The PDK used here is ASAP7 with modified .lib files: the timing, capacitance and power values were changed, while the .lef, .gds and wire RC files are unchanged. All results below are for the modified .lib, and differ from what the original PDK gives.

## src/rtl/uart_rx.sv

```systemverilog
// uart_rx: oversampling UART receiver.
// Frame: start(0), width data bits LSB first, optional parity, one stop(1).
// Prescale (8/16/32, anything else means 8) and the parity setup are latched
// when the start bit is detected. The edge counter starts at 0 in the first
// START cycle; each bit is resolved at edge count Prescale/2 and acted on at
// edge count Prescale-1, so both sampling modes have the same latency.
// Optional build macro: UART_RX_MAJORITY_SAMPLE_EN selects 2-of-3 majority
// sampling at edge counts Prescale/2-1, Prescale/2 and Prescale/2+1.
module uart_rx #(
    parameter int width = 8
) (
    input  logic             CLK,
    input  logic             Reset,
    input  logic             RX_IN,
    input  logic [5:0]       Prescale,
    input  logic             Parity_EN,
    input  logic             Parity_type,
    output logic [width-1:0] P_DATA,
    output logic             Data_valid,
    output logic             Parity_error,
    output logic             Stop_error,
    output logic             Busy
);

    localparam int BW = (width > 1) ? $clog2(width) : 1;

    typedef enum logic [2:0] {IDLE, START, DATA, PARITY, STOP} state_t;

    state_t           state, state_next;
    logic [5:0]       presc_q, presc_sel, edge_cnt, half;
    logic [BW-1:0]    bit_cnt;
    logic             par_en_q, par_type_q;
    logic             armed, bit_val, par_bit;
    logic [width-1:0] shreg;
    logic             start_det, last_edge, last_bit, exp_par, parity_bad;

    assign start_det = (state == IDLE) && armed && !RX_IN;
    assign last_edge = (edge_cnt == presc_q - 6'd1);
    assign last_bit  = (bit_cnt == BW'(width - 1));
    assign half      = presc_q >> 1;
    assign exp_par    = par_type_q ? ~^shreg : ^shreg;
    assign parity_bad = par_en_q && (par_bit != exp_par);
    assign Busy       = (state != IDLE);

    // Map the oversampling ratio onto the legal set
    always_comb begin
        presc_sel = 6'd8;
        case (Prescale)
            6'd8, 6'd16, 6'd32: presc_sel = Prescale;
            default:            presc_sel = 6'd8;
        endcase
    end

    // State register
    always_ff @(posedge CLK or posedge Reset) begin
        if (Reset) state <= IDLE;
        else       state <= state_next;
    end

    // Next-state logic; transitions only at bit boundaries after leaving IDLE
    always_comb begin
        state_next = state;
        case (state)
            IDLE:    if (start_det) state_next = START;
            START:   if (last_edge) state_next = bit_val ? IDLE : DATA;
            DATA:    if (last_edge && last_bit) state_next = par_en_q ? PARITY : STOP;
            PARITY:  if (last_edge) state_next = STOP;
            STOP:    if (last_edge) state_next = IDLE;
            default: state_next = IDLE;
        endcase
    end

    // Edge/bit counters and frame configuration latched at start detection
    always_ff @(posedge CLK or posedge Reset) begin
        if (Reset) begin
            edge_cnt   <= '0;
            bit_cnt    <= '0;
            presc_q    <= 6'd8;
            par_en_q   <= 1'b0;
            par_type_q <= 1'b0;
        end else if (start_det) begin
            edge_cnt   <= '0;
            bit_cnt    <= '0;
            presc_q    <= presc_sel;
            par_en_q   <= Parity_EN;
            par_type_q <= Parity_type;
        end else if (state != IDLE) begin
            edge_cnt <= last_edge ? 6'd0 : edge_cnt + 6'd1;
            if (state == DATA && last_edge)
                bit_cnt <= last_bit ? '0 : bit_cnt + 1'b1;
        end else begin
            edge_cnt <= '0;
        end
    end

`ifdef UART_RX_MAJORITY_SAMPLE_EN
    logic smp0, smp1;

    // Majority vote over three mid-bit samples, resolved at Prescale/2+1
    always_ff @(posedge CLK or posedge Reset) begin
        if (Reset) begin
            smp0    <= 1'b0;
            smp1    <= 1'b0;
            bit_val <= 1'b0;
        end else if (state != IDLE) begin
            if (edge_cnt == half - 6'd1) smp0 <= RX_IN;
            if (edge_cnt == half)        smp1 <= RX_IN;
            if (edge_cnt == half + 6'd1)
                bit_val <= (smp0 & smp1) | (smp0 & RX_IN) | (smp1 & RX_IN);
        end
    end
`else
    // Single mid-bit sample at Prescale/2
    always_ff @(posedge CLK or posedge Reset) begin
        if (Reset)                                  bit_val <= 1'b0;
        else if (state != IDLE && edge_cnt == half) bit_val <= RX_IN;
    end
`endif

    // Armed flag, data shift register and received parity bit
    always_ff @(posedge CLK or posedge Reset) begin
        if (Reset) begin
            armed   <= 1'b0;
            shreg   <= '0;
            par_bit <= 1'b0;
        end else begin
            if (RX_IN) armed <= 1'b1;
            if (state == DATA && last_edge)   shreg   <= {bit_val, shreg[width-1:1]};
            if (state == PARITY && last_edge) par_bit <= bit_val;
        end
    end

    // Frame-end result: load data and pulse valid, or pulse the error flags
    always_ff @(posedge CLK or posedge Reset) begin
        if (Reset) begin
            P_DATA       <= '0;
            Data_valid   <= 1'b0;
            Parity_error <= 1'b0;
            Stop_error   <= 1'b0;
        end else begin
            Data_valid   <= 1'b0;
            Parity_error <= 1'b0;
            Stop_error   <= 1'b0;
            if (state == STOP && last_edge) begin
                Parity_error <= parity_bad;
                Stop_error   <= !bit_val;
                if (!parity_bad && bit_val) begin
                    P_DATA     <= shreg;
                    Data_valid <= 1'b1;
                end
            end
        end
    end

endmodule

```

## config.mk

```make
export PLATFORM = asap7
export DESIGN_NAME = uart_rx
export DESIGN_NICKNAME = d
export VERILOG_FILES = /design/src/rtl/uart_rx.sv
export SDC_FILE = /design/constraint.sdc
export NUM_CORES = 1
export LEC_CHECK = 0
export ABC_AREA = 1
export CORE_ASPECT_RATIO = 1.75
export CORE_MARGIN = 1
export CORE_UTILIZATION = 63
export CORNER = TC
export DETAILED_ROUTE_END_ITERATION = 10
export DONT_BUFFER_PORTS = 1
export HOLD_SLACK_MARGIN = 2.0
export PLACE_DENSITY_LB_ADDON = 0.2
export SETUP_SLACK_MARGIN = 40.0
export SKIP_CTS_REPAIR_TIMING = 1
export SLEW_MARGIN = 0
export SYNTH_ARGS = -nofsm -noshare
export SYNTH_HDL_FRONTEND = slang
export SYNTH_SLANG_ARGS = --single-unit
export TC_NLDM_LIB_FILES = /design/modified/asap7sc7p5t_AO_RVT_TT_nldm_211120.lib /design/modified/asap7sc7p5t_INVBUF_RVT_TT_nldm_220122.lib /design/modified/asap7sc7p5t_OA_RVT_TT_nldm_211120.lib /design/modified/asap7sc7p5t_SIMPLE_RVT_TT_nldm_211120.lib /design/modified/asap7sc7p5t_SEQ_RVT_TT_nldm_220123.lib
```

## constraint.sdc

```tcl
# times in ps, capacitances in fF
create_clock -name CLK -period 310 [get_ports CLK]
set_input_delay 62 -clock CLK [delete_from_list [all_inputs] [get_ports CLK]]
set_output_delay 62 -clock CLK [all_outputs]
set_load 1 [all_outputs]
```

## asap7_excerpts/config.mk

```make
# Excerpt of asap7/config.mk
# The design's config.mk overrides what is set with ?=.
export DONT_USE_CELLS          = *x1p*_ASAP7* *xp*_ASAP7*
export DONT_USE_CELLS          += SDF* ICG*
export IO_PLACER_H             ?= M4
export IO_PLACER_V             ?= M5
export MIN_ROUTING_LAYER       ?= M2
export MIN_CLK_ROUTING_LAYER   ?= M4
export MAX_ROUTING_LAYER       ?= M7
```

## asap7_excerpts/tech.lef

```lef
# Excerpt of asap7/lef/asap7_tech_1x_201209.lef
LAYER M2
  TYPE ROUTING ;
  DIRECTION HORIZONTAL ;
  WIDTH 0.018 ;
  PITCH 0.045 0.036 ;
END M2
LAYER M3
  TYPE ROUTING ;
  DIRECTION VERTICAL ;
  PITCH 0.036 ;
  WIDTH 0.018 ;
END M3
LAYER M4
  TYPE ROUTING ;
  DIRECTION HORIZONTAL ;
  PITCH 0.048 ;
  WIDTH 0.024 ;
END M4
LAYER M5
  TYPE ROUTING ;
  DIRECTION VERTICAL ;
  PITCH 0.048 ;
  WIDTH 0.024 ;
END M5
LAYER M6
  TYPE ROUTING ;
  DIRECTION HORIZONTAL ;
  PITCH 0.064 ;
  WIDTH 0.032 ;
END M6
LAYER M7
  TYPE ROUTING ;
  DIRECTION VERTICAL ;
  PITCH 0.064 ;
  WIDTH 0.032 ;
  TYPE ROUTING ;
  DIRECTION VERTICAL ;
END M7
# Excerpt of asap7/lef/asap7sc7p5t_28_R_1x_220121a.lef
SITE asap7sc7p5t
  CLASS CORE ;
  SIZE 0.054 BY 0.270 ;
END asap7sc7p5t
```

## asap7_excerpts/setRC.tcl

```tcl
# Excerpt of asap7/setRC.tcl
# Resistance in kohm and capacitance in fF, per um of wire. Final timing uses extracted values instead.
set_layer_rc -layer M2 -resistance 4.62311E-02 -capacitance 1.84542E-01
set_layer_rc -layer M3 -resistance 3.63251E-02 -capacitance 1.53955E-01
set_layer_rc -layer M4 -resistance 2.03083E-02 -capacitance 1.89434E-01
set_layer_rc -layer M5 -resistance 1.93005E-02 -capacitance 1.71593E-01
set_layer_rc -layer M6 -resistance 1.18619E-02 -capacitance 1.76146E-01
set_layer_rc -layer M7 -resistance 1.25311E-02 -capacitance 1.47030E-01
set_wire_rc -signal -resistance 3.23151E-02 -capacitance 1.73323E-01
set_wire_rc -clock -resistance 5.13971E-02 -capacitance 1.44549E-01
```

## asap7_excerpts/modified/cells.lib

```liberty
/* modified .lib (not the original values) */
/* An excerpt, not the whole library; the values are the modified ones that the flow read. It holds,
   for a selection of cell families, the type with the most instances after synthesis (run 1). Some
   cells of the worst setup path after layout (run 1) are included. Some of that path's arcs have
   their delay table, with only the index points near the path's slews and loads. Of an arc's
   conditions, only those that set its delay on the path are kept. Further tables are examples, with
   their first few index points only. All files have the units and conditions of the first. Other
   cells, attributes and tables are omitted. */
/* /design/modified/asap7sc7p5t_AO_RVT_TT_nldm_211120.lib (modified) */
library (asap7sc7p5t_AO_RVT_TT_nldm_211120) {
  delay_model : table_lookup;
  capacitive_load_unit (1,ff);
  leakage_power_unit : "1pW";
  time_unit : "1ps";
  voltage_unit : "1V";
  nom_voltage : 0.7;
  lu_table_template (delay_template_7x7_x1) {
    variable_1 : input_net_transition;
    variable_2 : total_output_net_capacitance;
  }
  cell (AO21x1_ASAP7_75t_R) {
    area : 0.08748;
    leakage_power () {
      value : 124.973;
    }
    pin (Y) {
      direction : output;
      function : "(A1 * A2) + (B)";
      max_capacitance : 46.08;
      timing () {
        related_pin : "A1";
        timing_sense : positive_unate;
        timing_type : combinational;
        cell_rise (delay_template_7x7_x1) {
          index_1 ("5, 10, 20");
          index_2 ("0.72, 1.44");
          values ( \
            "17.5016, 20.9368", \
            "18.6646, 22.098", \
            "20.8007, 24.2378" \
          );
        }
      }
    }
    pin (A1) {
      direction : input;
      capacitance : 0.461501;
    }
    pin (A2) {
      direction : input;
      capacitance : 0.473117;
    }
    pin (B) {
      direction : input;
      capacitance : 0.473712;
    }
  }
}
/* /design/modified/asap7sc7p5t_INVBUF_RVT_TT_nldm_220122.lib (modified) */
library (asap7sc7p5t_INVBUF_RVT_TT_nldm_211120) {
  lu_table_template (delay_template_7x7_x1) {
    variable_1 : input_net_transition;
    variable_2 : total_output_net_capacitance;
  }
  cell (BUFx3_ASAP7_75t_R) {
    area : 0.08748;
    pin (Y) {
      direction : output;
      function : "A";
      max_capacitance : 92.16;
      timing () {
        related_pin : "A";
        timing_sense : positive_unate;
        timing_type : combinational;
        cell_fall (delay_template_7x7_x1) {
          index_1 ("20, 40, 80");
          index_2 ("2.88, 5.76");
          values ( \
            "17.9349, 20.6999", \
            "22.6126, 25.4692", \
            "29.0876, 32.1109" \
          );
        }
      }
    }
    pin (A) {
      direction : input;
      capacitance : 0.497376;
    }
  }
  cell (BUFx6f_ASAP7_75t_R) {
    area : 0.1458;
    leakage_power () {
      value : 843.1;
    }
    pin (Y) {
      direction : output;
      function : "A";
      max_capacitance : 184.32;
    }
    pin (A) {
      direction : input;
      capacitance : 0.950267;
    }
  }
  cell (INVx1_ASAP7_75t_R) {
    area : 0.04374;
    leakage_power () {
      value : 49.1124;
    }
    pin (Y) {
      direction : output;
      function : "!A";
      max_capacitance : 46.08;
      timing () {
        related_pin : "A";
        timing_sense : negative_unate;
        timing_type : combinational;
        cell_rise (delay_template_7x7_x1) {
          index_1 ("5, 10");
          index_2 ("0.72, 1.44");
          values ( \
            "9.4628, 13.4825", \
            "11.9181, 15.9138" \
          );
        }
      }
    }
    pin (A) {
      direction : input;
      capacitance : 0.663323;
    }
  }
}
/* /design/modified/asap7sc7p5t_OA_RVT_TT_nldm_211120.lib (modified) */
library (asap7sc7p5t_OA_RVT_TT_nldm_211120) {
  lu_table_template (delay_template_7x7_x1) {
    variable_1 : input_net_transition;
    variable_2 : total_output_net_capacitance;
  }
  cell (OAI21x1_ASAP7_75t_R) {
    area : 0.11664;
    leakage_power () {
      value : 173.705;
    }
    pin (Y) {
      direction : output;
      function : "(!A1 * !A2) + (!B)";
      max_capacitance : 46.08;
      timing () {
        related_pin : "A1";
        timing_sense : negative_unate;
        timing_type : combinational;
        cell_fall (delay_template_7x7_x1) {
          index_1 ("40, 80");
          index_2 ("0.72, 1.44, 2.88");
          values ( \
            "14.2775, 17.6904, 23.4963", \
            "17.8809, 22.4173, 29.8037" \
          );
        }
      }
    }
    pin (A1) {
      direction : input;
      capacitance : 0.956664;
    }
    pin (A2) {
      direction : input;
      capacitance : 0.819147;
    }
    pin (B) {
      direction : input;
      capacitance : 1.07559;
    }
  }
}
/* /design/modified/asap7sc7p5t_SIMPLE_RVT_TT_nldm_211120.lib (modified) */
library (asap7sc7p5t_SIMPLE_RVT_TT_nldm_211120) {
  lu_table_template (delay_template_7x7_x1) {
    variable_1 : input_net_transition;
    variable_2 : total_output_net_capacitance;
  }
  power_lut_template (power_template_7x7_x1) {
    variable_1 : input_transition_time;
    variable_2 : total_output_net_capacitance;
  }
  cell (AND2x2_ASAP7_75t_R) {
    area : 0.08748;
    leakage_power () {
      value : 145.292;
    }
    pin (Y) {
      direction : output;
      function : "(A * B)";
      max_capacitance : 92.16;
      timing () {
        related_pin : "A";
        timing_sense : positive_unate;
        timing_type : combinational;
        cell_rise (delay_template_7x7_x1) {
          index_1 ("5, 10");
          index_2 ("1.44, 2.88");
          values ( \
            "26.4892, 31.3737", \
            "28.1403, 33.0102" \
          );
        }
      }
    }
    pin (A) {
      direction : input;
      capacitance : 0.386661;
    }
    pin (B) {
      direction : input;
      capacitance : 0.421058;
    }
  }
  cell (NAND2x1_ASAP7_75t_R) {
    area : 0.08748;
    leakage_power () {
      value : 113.132;
    }
    pin (Y) {
      direction : output;
      function : "(!A) + (!B)";
      max_capacitance : 46.08;
    }
    pin (A) {
      direction : input;
      capacitance : 0.752539;
    }
    pin (B) {
      direction : input;
      capacitance : 0.752652;
    }
  }
  cell (NAND2x2_ASAP7_75t_R) {
    area : 0.1458;
    pin (Y) {
      direction : output;
      function : "(!A) + (!B)";
      max_capacitance : 92.16;
      timing () {
        related_pin : "A";
        timing_sense : negative_unate;
        timing_type : combinational;
        cell_rise (delay_template_7x7_x1) {
          index_1 ("10, 20");
          index_2 ("5.76, 11.52");
          values ( \
            "19.6366, 30.4313", \
            "23.0637, 33.8847" \
          );
        }
      }
    }
    pin (A) {
      direction : input;
      capacitance : 1.46076;
    }
    pin (B) {
      direction : input;
      capacitance : 1.55004;
    }
  }
  cell (NOR2x1_ASAP7_75t_R) {
    area : 0.08748;
    leakage_power () {
      value : 143.61;
    }
    pin (Y) {
      direction : output;
      function : "(!A * !B)";
      max_capacitance : 46.08;
      internal_power () {
        related_pin : "B";
        rise_power (power_template_7x7_x1) {
          index_1 ("5, 10");
          index_2 ("0.72, 1.44, 2.88");
          values ( \
            "0.177903, 0.18139, 0.183895", \
            "0.172263, 0.177628, 0.179116" \
          );
        }
      }
    }
    pin (A) {
      direction : input;
      capacitance : 0.791074;
    }
    pin (B) {
      direction : input;
      capacitance : 0.803572;
    }
  }
  cell (NOR2x2_ASAP7_75t_R) {
    area : 0.1458;
    pin (Y) {
      direction : output;
      function : "(!A * !B)";
      max_capacitance : 92.16;
      timing () {
        related_pin : "B";
        timing_sense : negative_unate;
        timing_type : combinational;
        cell_fall (delay_template_7x7_x1) {
          index_1 ("40, 80");
          index_2 ("1.44, 2.88, 5.76");
          values ( \
            "15.2639, 19.5441, 26.0794", \
            "20.1526, 25.8829, 34.931" \
          );
        }
      }
    }
    pin (A) {
      direction : input;
      capacitance : 1.52532;
    }
    pin (B) {
      direction : input;
      capacitance : 1.62016;
    }
  }
  cell (OR3x1_ASAP7_75t_R) {
    area : 0.08748;
    leakage_power () {
      value : 131.386;
    }
    pin (Y) {
      direction : output;
      function : "(A) + (B) + (C)";
      max_capacitance : 46.08;
      timing () {
        related_pin : "A";
        timing_sense : positive_unate;
        timing_type : combinational;
        cell_rise (delay_template_7x7_x1) {
          index_1 ("5, 10");
          index_2 ("0.72, 1.44");
          values ( \
            "15.5665, 19.147", \
            "17.5271, 21.1008" \
          );
        }
      }
    }
    pin (A) {
      direction : input;
      capacitance : 0.437717;
    }
    pin (B) {
      direction : input;
      capacitance : 0.409266;
    }
    pin (C) {
      direction : input;
      capacitance : 0.409478;
    }
  }
  cell (TIEHIx1_ASAP7_75t_R) {
    area : 0.04374;
    leakage_power () {
      value : 1.48185;
    }
    pin (H) {
      direction : output;
      function : "1";
    }
  }
  cell (XOR2x2_ASAP7_75t_R) {
    area : 0.16038;
    leakage_power () {
      value : 354.157;
    }
    pin (Y) {
      direction : output;
      function : "(A * !B) + (!A * B)";
      max_capacitance : 92.16;
      timing () {
        related_pin : "A";
        timing_sense : negative_unate;
        timing_type : combinational;
        when : "B";
        cell_rise (delay_template_7x7_x1) {
          index_1 ("5, 10, 20");
          index_2 ("1.44, 2.88");
          values ( \
            "24.4465, 27.3434", \
            "25.6866, 28.5783", \
            "28.1611, 31.022" \
          );
        }
      }
      internal_power () {
        related_pin : "B";
        when : "!A";
        rise_power (power_template_7x7_x1) {
          index_1 ("5, 10");
          index_2 ("1.44, 2.88, 5.76");
          values ( \
            "0.112894, 0.116424, 0.120937", \
            "0.111296, 0.115021, 0.119597" \
          );
        }
      }
    }
    pin (A) {
      direction : input;
      capacitance : 0.745878;
    }
    pin (B) {
      direction : input;
      capacitance : 0.787345;
    }
  }
}
/* /design/modified/asap7sc7p5t_SEQ_RVT_TT_nldm_220123.lib (modified) */
library (asap7sc7p5t_SEQ_RVT_TT_nldm_220123) {
  lu_table_template (delay_template_7x7) {
    variable_1 : input_net_transition;
    variable_2 : total_output_net_capacitance;
  }
  power_lut_template (passive_power_template_7x1) {
    variable_1 : input_transition_time;
  }
  cell (DFFASRHQNx1_ASAP7_75t_R) {
    area : 0.37908;
    leakage_power () {
      value : 519.399;
    }
    pin (QN) {
      direction : output;
      function : "IQN";
      max_capacitance : 46.08;
      timing () {
        related_pin : "CLK";
        timing_sense : non_unate;
        timing_type : rising_edge;
        cell_fall (delay_template_7x7) {
          index_1 ("20, 40");
          index_2 ("0.72, 1.44");
          values ( \
            "61.4022, 67.6421", \
            "67.4562, 73.7036" \
          );
        }
      }
    }
    pin (CLK) {
      direction : input;
      capacitance : 0.388835;
      internal_power () {
        when : "(!D * !RESETN * !SETN * !QN)";
        rise_power (passive_power_template_7x1) {
          index_1 ("5, 10, 20");
          values ( \
            "0.165549, 0.163747, 0.160721" \
          );
        }
      }
    }
    pin (D) {
      direction : input;
      capacitance : 0.47181;
    }
    pin (RESETN) {
      direction : input;
      capacitance : 0.621424;
    }
    pin (SETN) {
      direction : input;
      capacitance : 0.906738;
    }
    ff (IQN,IQNN) {
      clear : "!SETN";
      clocked_on : "CLK";
      next_state : "!D";
      preset : "!RESETN";
    }
  }
}
```

(results with the modified .lib)
# Yosys cells after proc, flatten, opt, wreduce, memory -nomap -nowiden
# Index checks and enable logic that the tools add are counted.
[totals]
elab_cells = 76
inputBits = 11
register_bits = 42
out_inout_bits = 12
[classes]
n_addsub = 3
n_eq_ne = 16
n_mux = 21
reduce_logical = 22
[op_table]
columns = ["cell", "n"]
rows = [
  ["2-to-1 mux 3 bit", 10],
  ["2-to-1 mux 6 bit", 4],
  ["one-hot mux 3 bit (5 select lines)", 1],
  ["inequality test 2 bit (second input constant)", 5],
  ["logical AND 1 bit", 9],
  ["XNOR reduction 8 bit", 1],
  ["XOR reduction 8 bit", 1],
  ["adder 6 x 1 -> 6 bit (second input constant)", 1],
  ["== test 3 x 2 -> 1 bit (second input constant)", 2],
  ["== test 3 bit (second input constant)", 2],
  ["== test 6 x 4 -> 1 bit (second input constant)", 1],
  ["== test 6 x 5 -> 1 bit", 1],
  ["== test 6 x 5 -> 1 bit (second input constant)", 1],
  ["== test 6 bit", 1],
  ["== test 6 bit (second input constant)", 1],
  ["subtractor 6 x 1 -> 6 bit (second input constant)", 1],
  ["2-to-1 mux 1 bit", 5],
  ["AND reduction 5 bit", 1],
  ["AND reduction 2 bit", 2],
  ["nonzero test 2 bit", 2],
  ["adder 3 x 1 -> 3 bit (second input constant)", 1],
  ["== test 3 x 1 -> 1 bit (second input constant)", 1],
  ["zero test 1 bit", 3],
  ["zero test 3 bit", 1],
  ["other kinds (4)", 4],
]

# Longest topological paths before layout
# Gate-level depths: netlist (run 1).
[logic_depth]
ltp_word = 8
depth_mapped = 8
mapped_depth_nobuf = 8

# Least setup slack after synthesis (run 1)
# Ideal clock, no wire load.
[synth_timing]
path_type = "register to register"
start = "register presc_q[3]"
end = "register bit_cnt[1]"
required_ps = 282.4
arrival_ps = 236.4
n_path_buf = 0
setup_ps = 27.6
period_less_slack_ps = 263.9
path_slack_ps = 46.1
stages_incl_launch_ff = 9
path_cell_list = "DFFASRHQNx1 XOR2x1 XOR2x2 NOR2x1 NAND2x2 NOR2x2 NOR2x1 NAND2x1 OAI21x1"
[synth_via]
elab_chain_len = 5
[synth_rtl]
columns = ["item", "line_no", "rtl"]
rows = [
  ["from (decl)", "30", "logic [5:0] presc_q, presc_sel, edge_cnt, half;"],
  ["from (signal assigned)", "84", "presc_q <= presc_sel;"],
  ["subtractor 6 x 1 -> 6 bit", "38", "assign last_edge = (edge_cnt == presc_q - 6'd1);"],
  ["== test 6 bit", "38", ""],
  ["logical AND 1 bit", "89", "if (state == DATA && last_edge)"],
  ["nonzero test 2 bit (no source line)", "n/a", ""],
  ["AND reduction 2 bit (no source line)", "n/a", ""],
  ["to (signal assigned)", "90", "bit_cnt <= last_bit ? '0 : bit_cnt + 1'b1;"],
  ["to (decl)", "31", "logic [BW-1:0] bit_cnt;"],
]
# Every way passes these cells.
# A chain may end at the register's enable or synchronous reset.

# Worst setup path after layout (run 1)
[layout_timing]
start = "register presc_q[3]"
end = "register P_DATA[5]"
[layout_via]
elab_chain_len = 4
[layout_rtl]
columns = ["item", "line_no", "rtl"]
rows = [
  ["subtractor 6 x 1 -> 6 bit", "38", ""],
  ["== test 6 bit", "38", ""],
  ["logical AND 1 bit", "144", "if (state == STOP && last_edge) begin"],
  ["AND reduction 2 bit (no source line)", "n/a", ""],
  ["to (signal assigned)", "148", "P_DATA <= shreg;"],
  ["to (decl)", "18", "output logic [width-1:0] P_DATA,"],
]
# Every way passes these cells.

# Cells and area after synthesis (run 1), for the excerpt's cell types
[synth_cells_by_type]
columns = ["cell", "n", "total_area_um2"]
rows = [
  ["DFFASRHQNx1", 39, 14.784],
  ["NOR2x1", 32, 2.799],
  ["INVx1", 32, 1.400],
  ["NAND2x1", 29, 2.537],
  ["XOR2x2", 17, 2.726],
  ["AO21x1", 16, 1.400],
  ["OAI21x1", 12, 1.400],
  ["AND2x2", 4, 0.350],
  ["OR3x1", 4, 0.350],
  ["NOR2x2", 3, 0.437],
  ["NAND2x2", 2, 0.292],
  ["BUFx6f", 1, 0.146],
  ["TIEHIx1", 1, 0.044],
  ["other types (15)", 35, 4.636],
  ["total", 227, 33.301],
]

# Worst setup path after layout (run 1), arc by arc
# Loads are pin plus wire capacitance. Wire resistance can move a delay away from a plain table lookup.
[layout_path_start]
path_type = "register to register"
launch_clk_at_ps = 35.4
[layout_path_arcs]
columns = ["cell", "arc", "edge_in_out", "wire_delay_in_ps", "in_slew_ps", "load_cap_fF", "arc_delay_ps", "out_arrival_ps"]
rows = [
  ["DFFASRHQNx1", "CLK->QN", "rise->fall", 0.0, 21.9, 0.64, 61.3, 96.7],
  ["BUFx3", "A->Y", "fall->fall", 0.1, 21.4, 5.06, 20.0, 116.8],
  ["XOR2x1", "A->Y", "fall->fall", 0.5, 12.8, 1.00, 19.4, 136.7],
  ["XOR2x2", "A->Y", "fall->rise", 0.1, 13.3, 0.82, 25.3, 162.0],
  ["NOR2x1", "A->Y", "rise->fall", 0.1, 8.0, 1.55, 12.5, 174.6],
  ["NAND2x2", "A->Y", "fall->rise", 0.1, 15.7, 8.96, 26.4, 201.1],
  ["NOR2x2", "B->Y", "rise->fall", 2.9, 46.7, 4.10, 23.4, 227.5],
  ["NAND2x2", "B->Y", "fall->rise", 0.2, 25.9, 6.45, 24.0, 251.7],
  ["OAI21x1", "A1->Y", "rise->fall", 1.4, 43.2, 0.87, 15.3, 268.4],
  ["NAND2x1", "B->Y", "fall->rise", 0.1, 18.9, 0.59, 11.6, 280.1],
]
[layout_capture]
arrival_ps = 280.1
required_ps = 326.5
path_slack_ps = 46.4

(results with the modified .lib)
==> flow_summary_export.csv, run 1 <==
group,metric,value,unit
sta,period_needed,264,ps
route,ant_nets,0,
grt,grt_use_m4,1.95,%
setup_path,cpMostUsedCell,"NAND2x2",
final_layout,area_growth_syn_to_layout,17.9,%
synth,syn-instance-count,227,
clock_network,cts_made_buffers,5,
route,dr.pass1.iters,2,
setup_path,r2r_start,"presc_q[3]",
setup_path,path_cells,"BUFx3, XOR2x1, XOR2x2, NOR2x1, NAND2x2, NOR2x2, NAND2x2, OAI21x1, NAND2x1",
grt,grt_max_degree,40,
die,boundaryPins,23,
route,drc,0,
clock_network,htree_levels,2,
die,die_area,87.1,µm²
synth,ys.warnings.count,1,
placed_design,dp_slack,36.5,ps
grt,grt_first_pass_wirelength,803,µm
min_path,hp-start,"RX_IN",
grt,grt_busiest_layer,"M3",
grt,grtUsagem3,17.9,%
clock_network,clockBufferDepth,2,
final_layout,final_nets,301,
grt,grt_pass1_vias,1874,
flow_run,drv_cap,0,
sta,layout_worst_path_cycle_share,85.0,%
outcome,status,"complete, no violations",
final_layout,stdcell_count,359,
clock_network,cts_tree,"built",
final_layout,drive_gt1_share,24.2,%
sta,fmax,3790,MHz
setup_path,slowest_stage,"DFFASRHQNx1",
grt,gr-total-overflow,0,
die,fp.dieH,11.6,µm
setup_path,slowest_delay,61,ps
clock_network,clk_pin_slew,22,ps
placed_design,place_hpwl,386,µm
synth,yosysTopAreaCell,"DFFASRHQNx1",
die,fp.dieW,7.50,µm
setup_path,cp-startpoint,"presc_q[3]",
route,drt_iter0_markers,23,
sta,rsz0062_at_grt,"yes",
sta,finalClockSkew,3.19,ps
sta,setup_violations,0,
synth,synth_top_area_share,44.4,%
sta,hold_violations,0,
route,viasPerCell,5.44,
setup_path,critPathCapture,"P_DATA[5]",
power_and_ir_drop,p_per_area,9150,nW/µm²
die,coreArea,51.5,µm²
setup_path,worstReg2RegEnd,"P_DATA[5]",
setup_path,crit_required,326,ps
clock_network,clkLatencyLatePin,35,ps
die,row_count,35,
synth,yosys-top-cells-area,"DFFASRHQNx1 44%, NOR2x1 8.4%, XOR2x2 8.2%",
placed_design,place.gp.congestion,0.534,
sta,tightest_slew,76.1,ps
route,wl_m2,153,µm
grt,use_m2,11.4,%
setup_path,critPathArrivalTime,280,ps
grt,grt_usage,7.07,%
route,drt_wl_total,499,µm
final_layout,n_antenna_cell,0,
synth,yosysMostFrequentCell,"DFFASRHQNx1",
route,vias,1953,
synth,postSynthAreaPerCell,0.147,µm²
synth,yosys-top-cells-count,"39 x DFFASRHQNx1, 32 x INVx1, 32 x NOR2x1, 29 x NAND2x1, 17 x XOR2x2",
synth,synth_seq_cells,39,
setup_path,start_kind,"flop",
die,start_util,64.6,%
clock_network,cts_sinks,39,
final_layout,fillCellCount,263,
synth,seq_area_frac_synth,44.4,%
sta,slew-limit-headroom,76.2,%
placed_design,dp_cells,339,
setup_path,reg2reg_setup_slack,46,ps
clock_network,cts-root-buf,"BUFx2",
setup_path,cp_max_fo,8,
sta,slew_viol_final,0,
route,wl_per_cell,1.39,µm
synth,async_flop_share,100,%
power_and_ir_drop,leakagePower,41.4,nW
synth,yosysUniqueCellTypes,28,
min_path,hp-class,"input pin to flop",
setup_path,reg2reg_depth,9,
route,wl_m3,303,µm
route,wl_m4,25,µm
power_and_ir_drop,vdd_drop_max,0.00452,V
sta,finalSetupTns,0,ps
setup_path,setup.worst_path.end_class,"flop",
synth,netlist_area,33.3,µm²
setup_path,worst-setup-path-type,"flop to flop",
sta,setup_ws,46.4,ps
placed_design,port_buffers,0,
synth,synthFlopType,"DFFASRHQNx1",
## layer usage
metal,share of wire [%],vias up
M7,0,-
M2,31,1083
M3,61,61
M6,0,0
M5,3.4,0
M4,5.0,22
M1,-,787
## worst min path at each step
| stage | to | slack (ps) | cells after the start |
|---|---|---|---|
| floorplan | armed | 54 | 1 |
| global placement | armed | 56 | 1 |
| detailed placement | armed | 56 | 1 |
| CTS | armed | 22 | 2 |
| global route | armed | 19 | 2 |
| finish | armed | 24 | 2 |
## power breakdown
| group | total [mW] | switching, mW | internal, mW |
|---|---|---|---|
| combinational | 0.203 | 0.123 | 0.0805 |
| sequential | 0.101 | 0.0217 | 0.0797 |
| clock | 0.0544 | 0.0377 | 0.0168 |
| total | 0.359 | 0.182 | 0.177 |
## flip-flops by register name (all words and copies together) (netlist names)
signal / count
Data_valid: 1
presc_q: 3
bit_cnt: 3
par_bit: 1
state: 3
bit_val: 1
Stop_error: 1
edge_cnt: 6
par_type_q: 1
Parity_error: 1
par_en_q: 1
shreg: 8
armed: 1
P_DATA: 8
## logic make-up (layout without fill, tap and decap cells)
| family | after synthesis | in the layout | share of synthesized area [%] |
|---|---|---|---|
| other | 1 | 39 | 0.131 |
| AND/OR/NAND/NOR | 95 | 96 | 28.7 |
| XOR/XNOR | 23 | 23 | 11.1 |
| flip-flops | 39 | 39 | 44.4 |
| buffers and inverters | 35 | 58 | 5.04 |
| AO/OA/AOI/OAI | 34 | 34 | 10.6 |
## worst max-delay path: cells and delay by family (launching register included)
kind            cells  cell delay [ps]
buf+inv             1               20
xor+xnor            2               45
compound gates      1               15
simple gates        5               98
flops               1               61
## through the flow
step	instance area [µm²]	hold slack [ps]	total power [mW]	utilization, %
after global placement	37.3	55.6	0.274	72.4
final	39.2	23.8	0.359	76.2
after global routing	39.2	18.8	0.377	76.2
after floorplan	35.0	54.2	0.254	-
after CTS	37.7	21.7	0.331	73.2
after detailed placement	37.3	56.1	0.277	72.4
## cell usage in the layout, fill, tap and decap left out
cell | Yosys | final
NAND3x1 | 11 | 11
NAND2x1 | 29 | 28
AOI21x1 | 2 | 2
AND3x1 | 3 | 3
NOR2x2 | 3 | 4
XOR2x2 | 17 | 17
AND2x4 | 1 | 2
OAI21x1 | 12 | 12
BUFx3 | 0 | 18
DFFASRHQNx1 | 39 | 39
AO21x2 | 1 | 1
OAI22x1 | 1 | 1
NAND2x2 | 2 | 4
AO21x1 | 16 | 16
NOR3x1 | 1 | 1
INVx3 | 1 | 1
AND2x2 | 4 | 3
XOR2x1 | 1 | 1
OA21x2 | 1 | 1
OR3x2 | 0 | 1
OR2x2 | 3 | 3
AOI22x1 | 1 | 1
INVx2 | 1 | 4
NOR2x1 | 32 | 31
XNOR2x2 | 5 | 5
TIEHIx1 | 1 | 39
OR4x1 | 2 | 2
BUFx2 | 0 | 6
OR3x1 | 4 | 3
INVx1 | 32 | 29
## layout make-up
class,count,area (µm²),area share (%)
tie cells,39,1.71,4.35
flip-flops and latches,39,14.8,37.7
repair buffers,18,1.57,4.01
well taps,70,2.04,5.20
clock buffers,6,0.437,1.11
inverters,34,1.57,4.01
multi-input cells,153,17.1,43.6
Note: power is estimated with default switching activity, not from simulation.
==> run 2, diff against run 1 <==
- CORE_UTILIZATION: 63 -> 65
- CTS_BUF_LIST: default -> BUFx4_ASAP7_75t_R
(results with the modified .lib)
==> run 2 against run 1 <==
Compared with the run above:
- first-iteration DRC count increased by 100%
- maximum frequency increased by 0.83%
- die area shrank 2.4%
- largest power group unchanged
- highest routed layer unchanged
==> flow_summary_export.csv, run 2 (synthesized netlist as in run 1, its figures left out) <==
group,metric,value,unit
clock_network,htree_levels,2,
die,fp.dieW,7.41,µm
setup_path,r2r_start,"presc_q[3]",
power_and_ir_drop,vdd_drop_max,0.00491,V
setup_path,worstReg2RegEnd,"state[2]",
clock_network,clkLatencyLatePin,39,ps
min_path,hp-class,"input pin to flop",
power_and_ir_drop,p_per_area,9120,nW/µm²
final_layout,area_growth_syn_to_layout,16.7,%
route,drc,0,
grt,grt_first_pass_wirelength,820,µm
die,coreArea,49.1,µm²
power_and_ir_drop,p_total,0.354,mW
placed_design,port_buffers,0,
sta,slew_viol_final,0,
route,wl_m2,135,µm
final_layout,n_antenna_cell,0,
grt,grt_usage,7.29,%
route,drt_iter0_markers,47,
sta,fmax,3820,MHz
setup_path,critPathCapture,"Busy",
final_layout,final_cell_mix,"39 x DFFASRHQNx1, 39 x TIEHIx1, 32 x NOR2x1, 31 x INVx1, 28 x NAND2x1",
die,boundaryPins,23,
setup_path,worst-setup-path-type,"flop to output port",
route,vias,1927,
route,viasPerCell,5.46,
final_layout,post-route-util,79.2,%
setup_path,reg2reg_setup_slack,49,ps
route,wl_per_cell,1.36,µm
outcome,status,"complete, no violations",
route,dr.pass1.iters,2,
clock_network,cts-root-buf,"BUFx4",
grt,gr-total-overflow,0,
setup_path,critPathArrivalTime,199,ps
clock_network,cts_sinks,39,
clock_network,clockBufferDepth,2,
placed_design,dp_cells,336,
clock_network,cts_made_buffers,5,
die,die_area,85.0,µm²
sta,setup_violations,0,
sta,tightest_slew,76.5,ps
power_and_ir_drop,leakagePower,40.9,nW
sta,slew-limit-headroom,76.1,%
final_layout,fillCellCount,250,
clock_network,cts_tree,"built",
placed_design,place_hpwl,377,µm
grt,grt_busiest_layer,"M3",
final_layout,stdcell_count,353,
sta,period_needed,261,ps
final_layout,final_nets,296,
die,row_count,34,
flow_run,drv_cap,0,
route,drt_wl_total,480,µm
sta,rsz0062_at_grt,"no",
route,wl_m4,30,µm
placed_design,place.gp.congestion,0.508,
grt,grt_max_degree,40,
sta,finalSetupTns,0,ps
setup_path,reg2reg_depth,9,
sta,layout_worst_path_cycle_share,84.3,%
clock_network,clk_pin_slew,15,ps
grt,grtUsagem3,18.1,%
grt,use_m2,11.7,%
setup_path,crit_required,248,ps
setup_path,cp-startpoint,"state[0]",
setup_path,start_kind,"flop",
sta,finalClockSkew,2.67,ps
final_layout,reg_top3,"P_DATA x8, shreg x8, edge_cnt x6",
grt,grt_pass1_vias,1967,
grt,grt_use_m4,2.03,%
sta,hold_violations,0,
final_layout,drive_gt1_share,22.1,%
setup_path,cp_max_fo,6,
route,wl_m3,294,µm
route,ant_nets,0,
setup_path,setup.worst_path.end_class,"output port",
die,start_util,67.9,%
die,fp.dieH,11.5,µm
run 2: critical path: stages (launching register included):
cell         delay, ps
DFFASRHQNx1         79
NAND2x1             24
NOR2x1              26
INVx2               31
run 2: final cells by class:
| type | count | area (µm²) | share of cell area (%) |
|---|---|---|---|
| Clock buffer | 5 | 0.510 | 1.31 |
| Inverter | 34 | 1.56 | 4.02 |
| Sequential cell | 39 | 14.8 | 38.0 |
| Timing Repair Buffer | 14 | 1.28 | 3.30 |
| Multi-Input combinational cell | 152 | 16.9 | 43.6 |
| Tap cell | 68 | 1.98 | 5.10 |
| Tie cell | 39 | 1.71 | 4.39 |
| Clock inverter | 2 | 0.102 | 0.263 |
run 2: how the worst min path moves through the flow:
stage	from	endpoint	slack, ps	cells after the start
after floorplan	armed	armed	54	1
after global placement	armed	armed	56	1
after detailed placement	armed	armed	56	1
after CTS	RX_IN	armed	21	2
after global routing	RX_IN	armed	22	2
final	RX_IN	armed	21	2
run 2: routing by layer:
| metal | share of wire (%) | vias up |
|---|---|---|
| M2 | 28 | 1056 |
| M6 | 0 | 0 |
| M1 | - | 778 |
| M4 | 6.3 | 17 |
| M5 | 4.2 | 0 |
| M3 | 61 | 76 |
| M7 | 0 | - |
run 2: per-stage QoR:
stage / setup slack [ps] / cell area, µm² / hold slack, ps
final: 48.5 / 38.9 / 21.1
after global routing: 39.4 / 38.9 / 21.6
after CTS: 27.6 / 37.8 / 20.8
after detailed placement: 28.2 / 37.2 / 56.2
after global placement: 28.6 / 37.2 / 55.7
after floorplan: 46.1 / 35.0 / 54.2
run 2: where the power goes:
| part | internal (mW) | leakage, nW | total [mW] | switching [mW] |
|---|---|---|---|---|
| Sequential | 0.0801 | 10.5 | 0.101 | 0.0207 |
| Combinational | 0.0705 | 29.1 | 0.188 | 0.117 |
| Clock | 0.0259 | 1.30 | 0.0655 | 0.0395 |
| Total | 0.176 | 40.9 | 0.354 | 0.178 |
==> run 3, diff against run 2 <==
- clock period: 310 -> 250 ps (I/O delays scaled with it)
(results with the modified .lib)
==> run 3 against run 2 <==
Compared with the run above:
- the flow now finishes with violations (negative setup slack)
- design area increased by 13%
- utilization increased by 10 points
- non-clock buffer count is 38 higher
- sequential power up 20%
- cell count up 11%
- clock power is 28% higher
- first-iteration DRC count down 19%
- routed wire length increased by 41%
==> flow_summary_export.csv, run 3 (synthesized netlist as in run 1, its figures left out) <==
group,metric,value,unit
sta,period_needed,253,ps
die,fp.dieW,7.41,µm
setup_path,start_kind,"flop",
sta,fmax,3960,MHz
final_layout,final_cell_mix,"39 x DFFASRHQNx1, 39 x TIEHIx1, 38 x BUFx3, 28 x INVx1, 28 x NAND2x1",
final_layout,post-route-util,89.3,%
sta,rsz0062_at_grt,"yes",
setup_path,crit_required,270,ps
power_and_ir_drop,p_per_area,12400,nW/µm²
grt,grt_first_pass_wirelength,890,µm
sta,slew-limit-headroom,66.2,%
die,boundaryPins,23,
final_layout,drive_gt1_share,35.6,%
route,viasPerCell,5.66,
final_layout,fillCellCount,184,
clock_network,cts_sinks,39,
sta,setup_violations,9,
min_path,hp-class,"input pin to flop",
setup_path,crit_family,"simple AND/OR/NAND/NOR gates",
grt,grt_usage,8.05,%
final_layout,area_growth_syn_to_layout,31.6,%
sta,slew_viol_final,0,
sta,layout_worst_path_cycle_share,101,%
placed_design,port_buffers,0,
route,ant_nets,0,
sta,tightest_slew,108,ps
placed_design,place.gp.congestion,0.535,
setup_path,cp_max_fo,4,
setup_path,worst-setup-path-type,"flop to flop",
clock_network,clockBufferDepth,2,
clock_network,cts_made_buffers,5,
die,coreArea,49.1,µm²
clock_network,htree_levels,2,
sta,setup_ws,-2.82,ps
clock_network,cts_tree,"built",
sta,finalClockSkew,1.86,ps
power_and_ir_drop,leakagePower,60.7,nW
flow_run,drv_cap,0,
setup_path,crit_buf_inv,2,
final_layout,final_nets,335,
outcome,status,"complete, but fails checks",
route,drc,0,
grt,grt_max_degree,22,
setup_path,path_cells,"BUFx6f, XOR2x1, XOR2x2, NOR2x2, NAND2x2, BUFx6f, OAI21x1, NAND2x1, NAND2x1, NAND2x1",
power_and_ir_drop,vdd_drop_max,0.00745,V
route,dr.pass1.iters,4,
final_layout,reg_top3,"P_DATA x8, shreg x8, edge_cnt x6",
clock_network,cts-root-buf,"BUFx4",
placed_design,place_hpwl,444,µm
route,drt_iter0_markers,38,
die,start_util,67.9,%
die,row_count,34,
setup_path,setup.worst_path.end_class,"flop",
route,wl_per_cell,1.73,µm
grt,grt_pass1_vias,2082,
route,vias,2214,
sta,hold_slack,11.1,ps
sta,hold_violations,0,
setup_path,slowest_delay,64,ps
grt,gr-total-overflow,0,
setup_path,critPathArrivalTime,273,ps
final_layout,n_antenna_cell,0,
route,drt_wl_total,675,µm
clock_network,clk_pin_slew,15,ps
clock_network,clkLatencyLatePin,38,ps
outcome,violations,"negative setup slack",
die,die_area,85.0,µm²
setup_path,slowest_stage,"DFFASRHQNx1",
setup_path,cpMostUsedCell,"NAND2x1",
die,fp.dieH,11.5,µm
## run 3: cell count changes in the layout (fill, tap and decap cells not counted), sizes merged
cell and change:
BUF +39, INV -2, NOR2 +1
## run 3: worst reg2reg max path, delay by kind of cell, from the launching register on
family | cells | stage delay (ps)
AO/OA/AOI/OAI | 1 | 13
AND/OR/NAND/NOR | 5 | 76
buffers and inverters | 2 | 34
XOR/XNOR | 2 | 47
flip-flops | 1 | 64
## run 3: final cells by class
cell class	instances	area, µm²	share of cell area (%)
Multi-Input combinational cell	153	17.8	40.5
Timing Repair Buffer	52	5.37	12.2
Sequential cell	39	14.8	33.7
Inverter	34	1.62	3.69
Tie cell	39	1.71	3.89
Clock buffer	6	0.612	1.40
Tap cell	68	1.98	4.52
## run 3: worst paths after layout
path	to	slack [ps]	startpoint	cells past startpoint
max reg2reg	state[2]	-3	presc_q[3]	10
min	armed	11	RX_IN	2
max	state[2]	-3	presc_q[3]	10
min reg2reg	armed	59	armed	1
min in group asynchronous	shreg[1]	14	Reset	1
max in group asynchronous	state[2]	171	Reset	2
## run 3: through the flow
stage	cells	power, mW	setup TNS (ps)	worst slack, ps	instance area, µm²
5_1_grt	391	0.567	-131	-9.86	43.8
2_1_floorplan	265	0.323	-85.3	-11.7	35.2
3_3_place_gp	361	0.387	0	0.570	39.7
3_5_place_dp	361	0.392	-58.8	-9.65	39.7
6_report	391	0.545	-7.02	-2.82	43.8
4_1_cts	367	0.476	-73.3	-9.46	40.3
## run 3: metal layers
layer	vias to the layer above	wire, µm	global-route usage [%]
M1	855	-	-
M2	1216	180	12.5
M3	120	427	20.2
M4	23	44	2.46
M5	0	21	3.16
M6	0	0	0
M7	-	0	0
## run 3: where the power goes
| group | switching [mW] | internal, mW |
|---|---|---|
| Sequential | 0.0217 | 0.0993 |
| Clock | 0.0473 | 0.0365 |
| Combinational | 0.187 | 0.153 |
| Total | 0.256 | 0.289 |
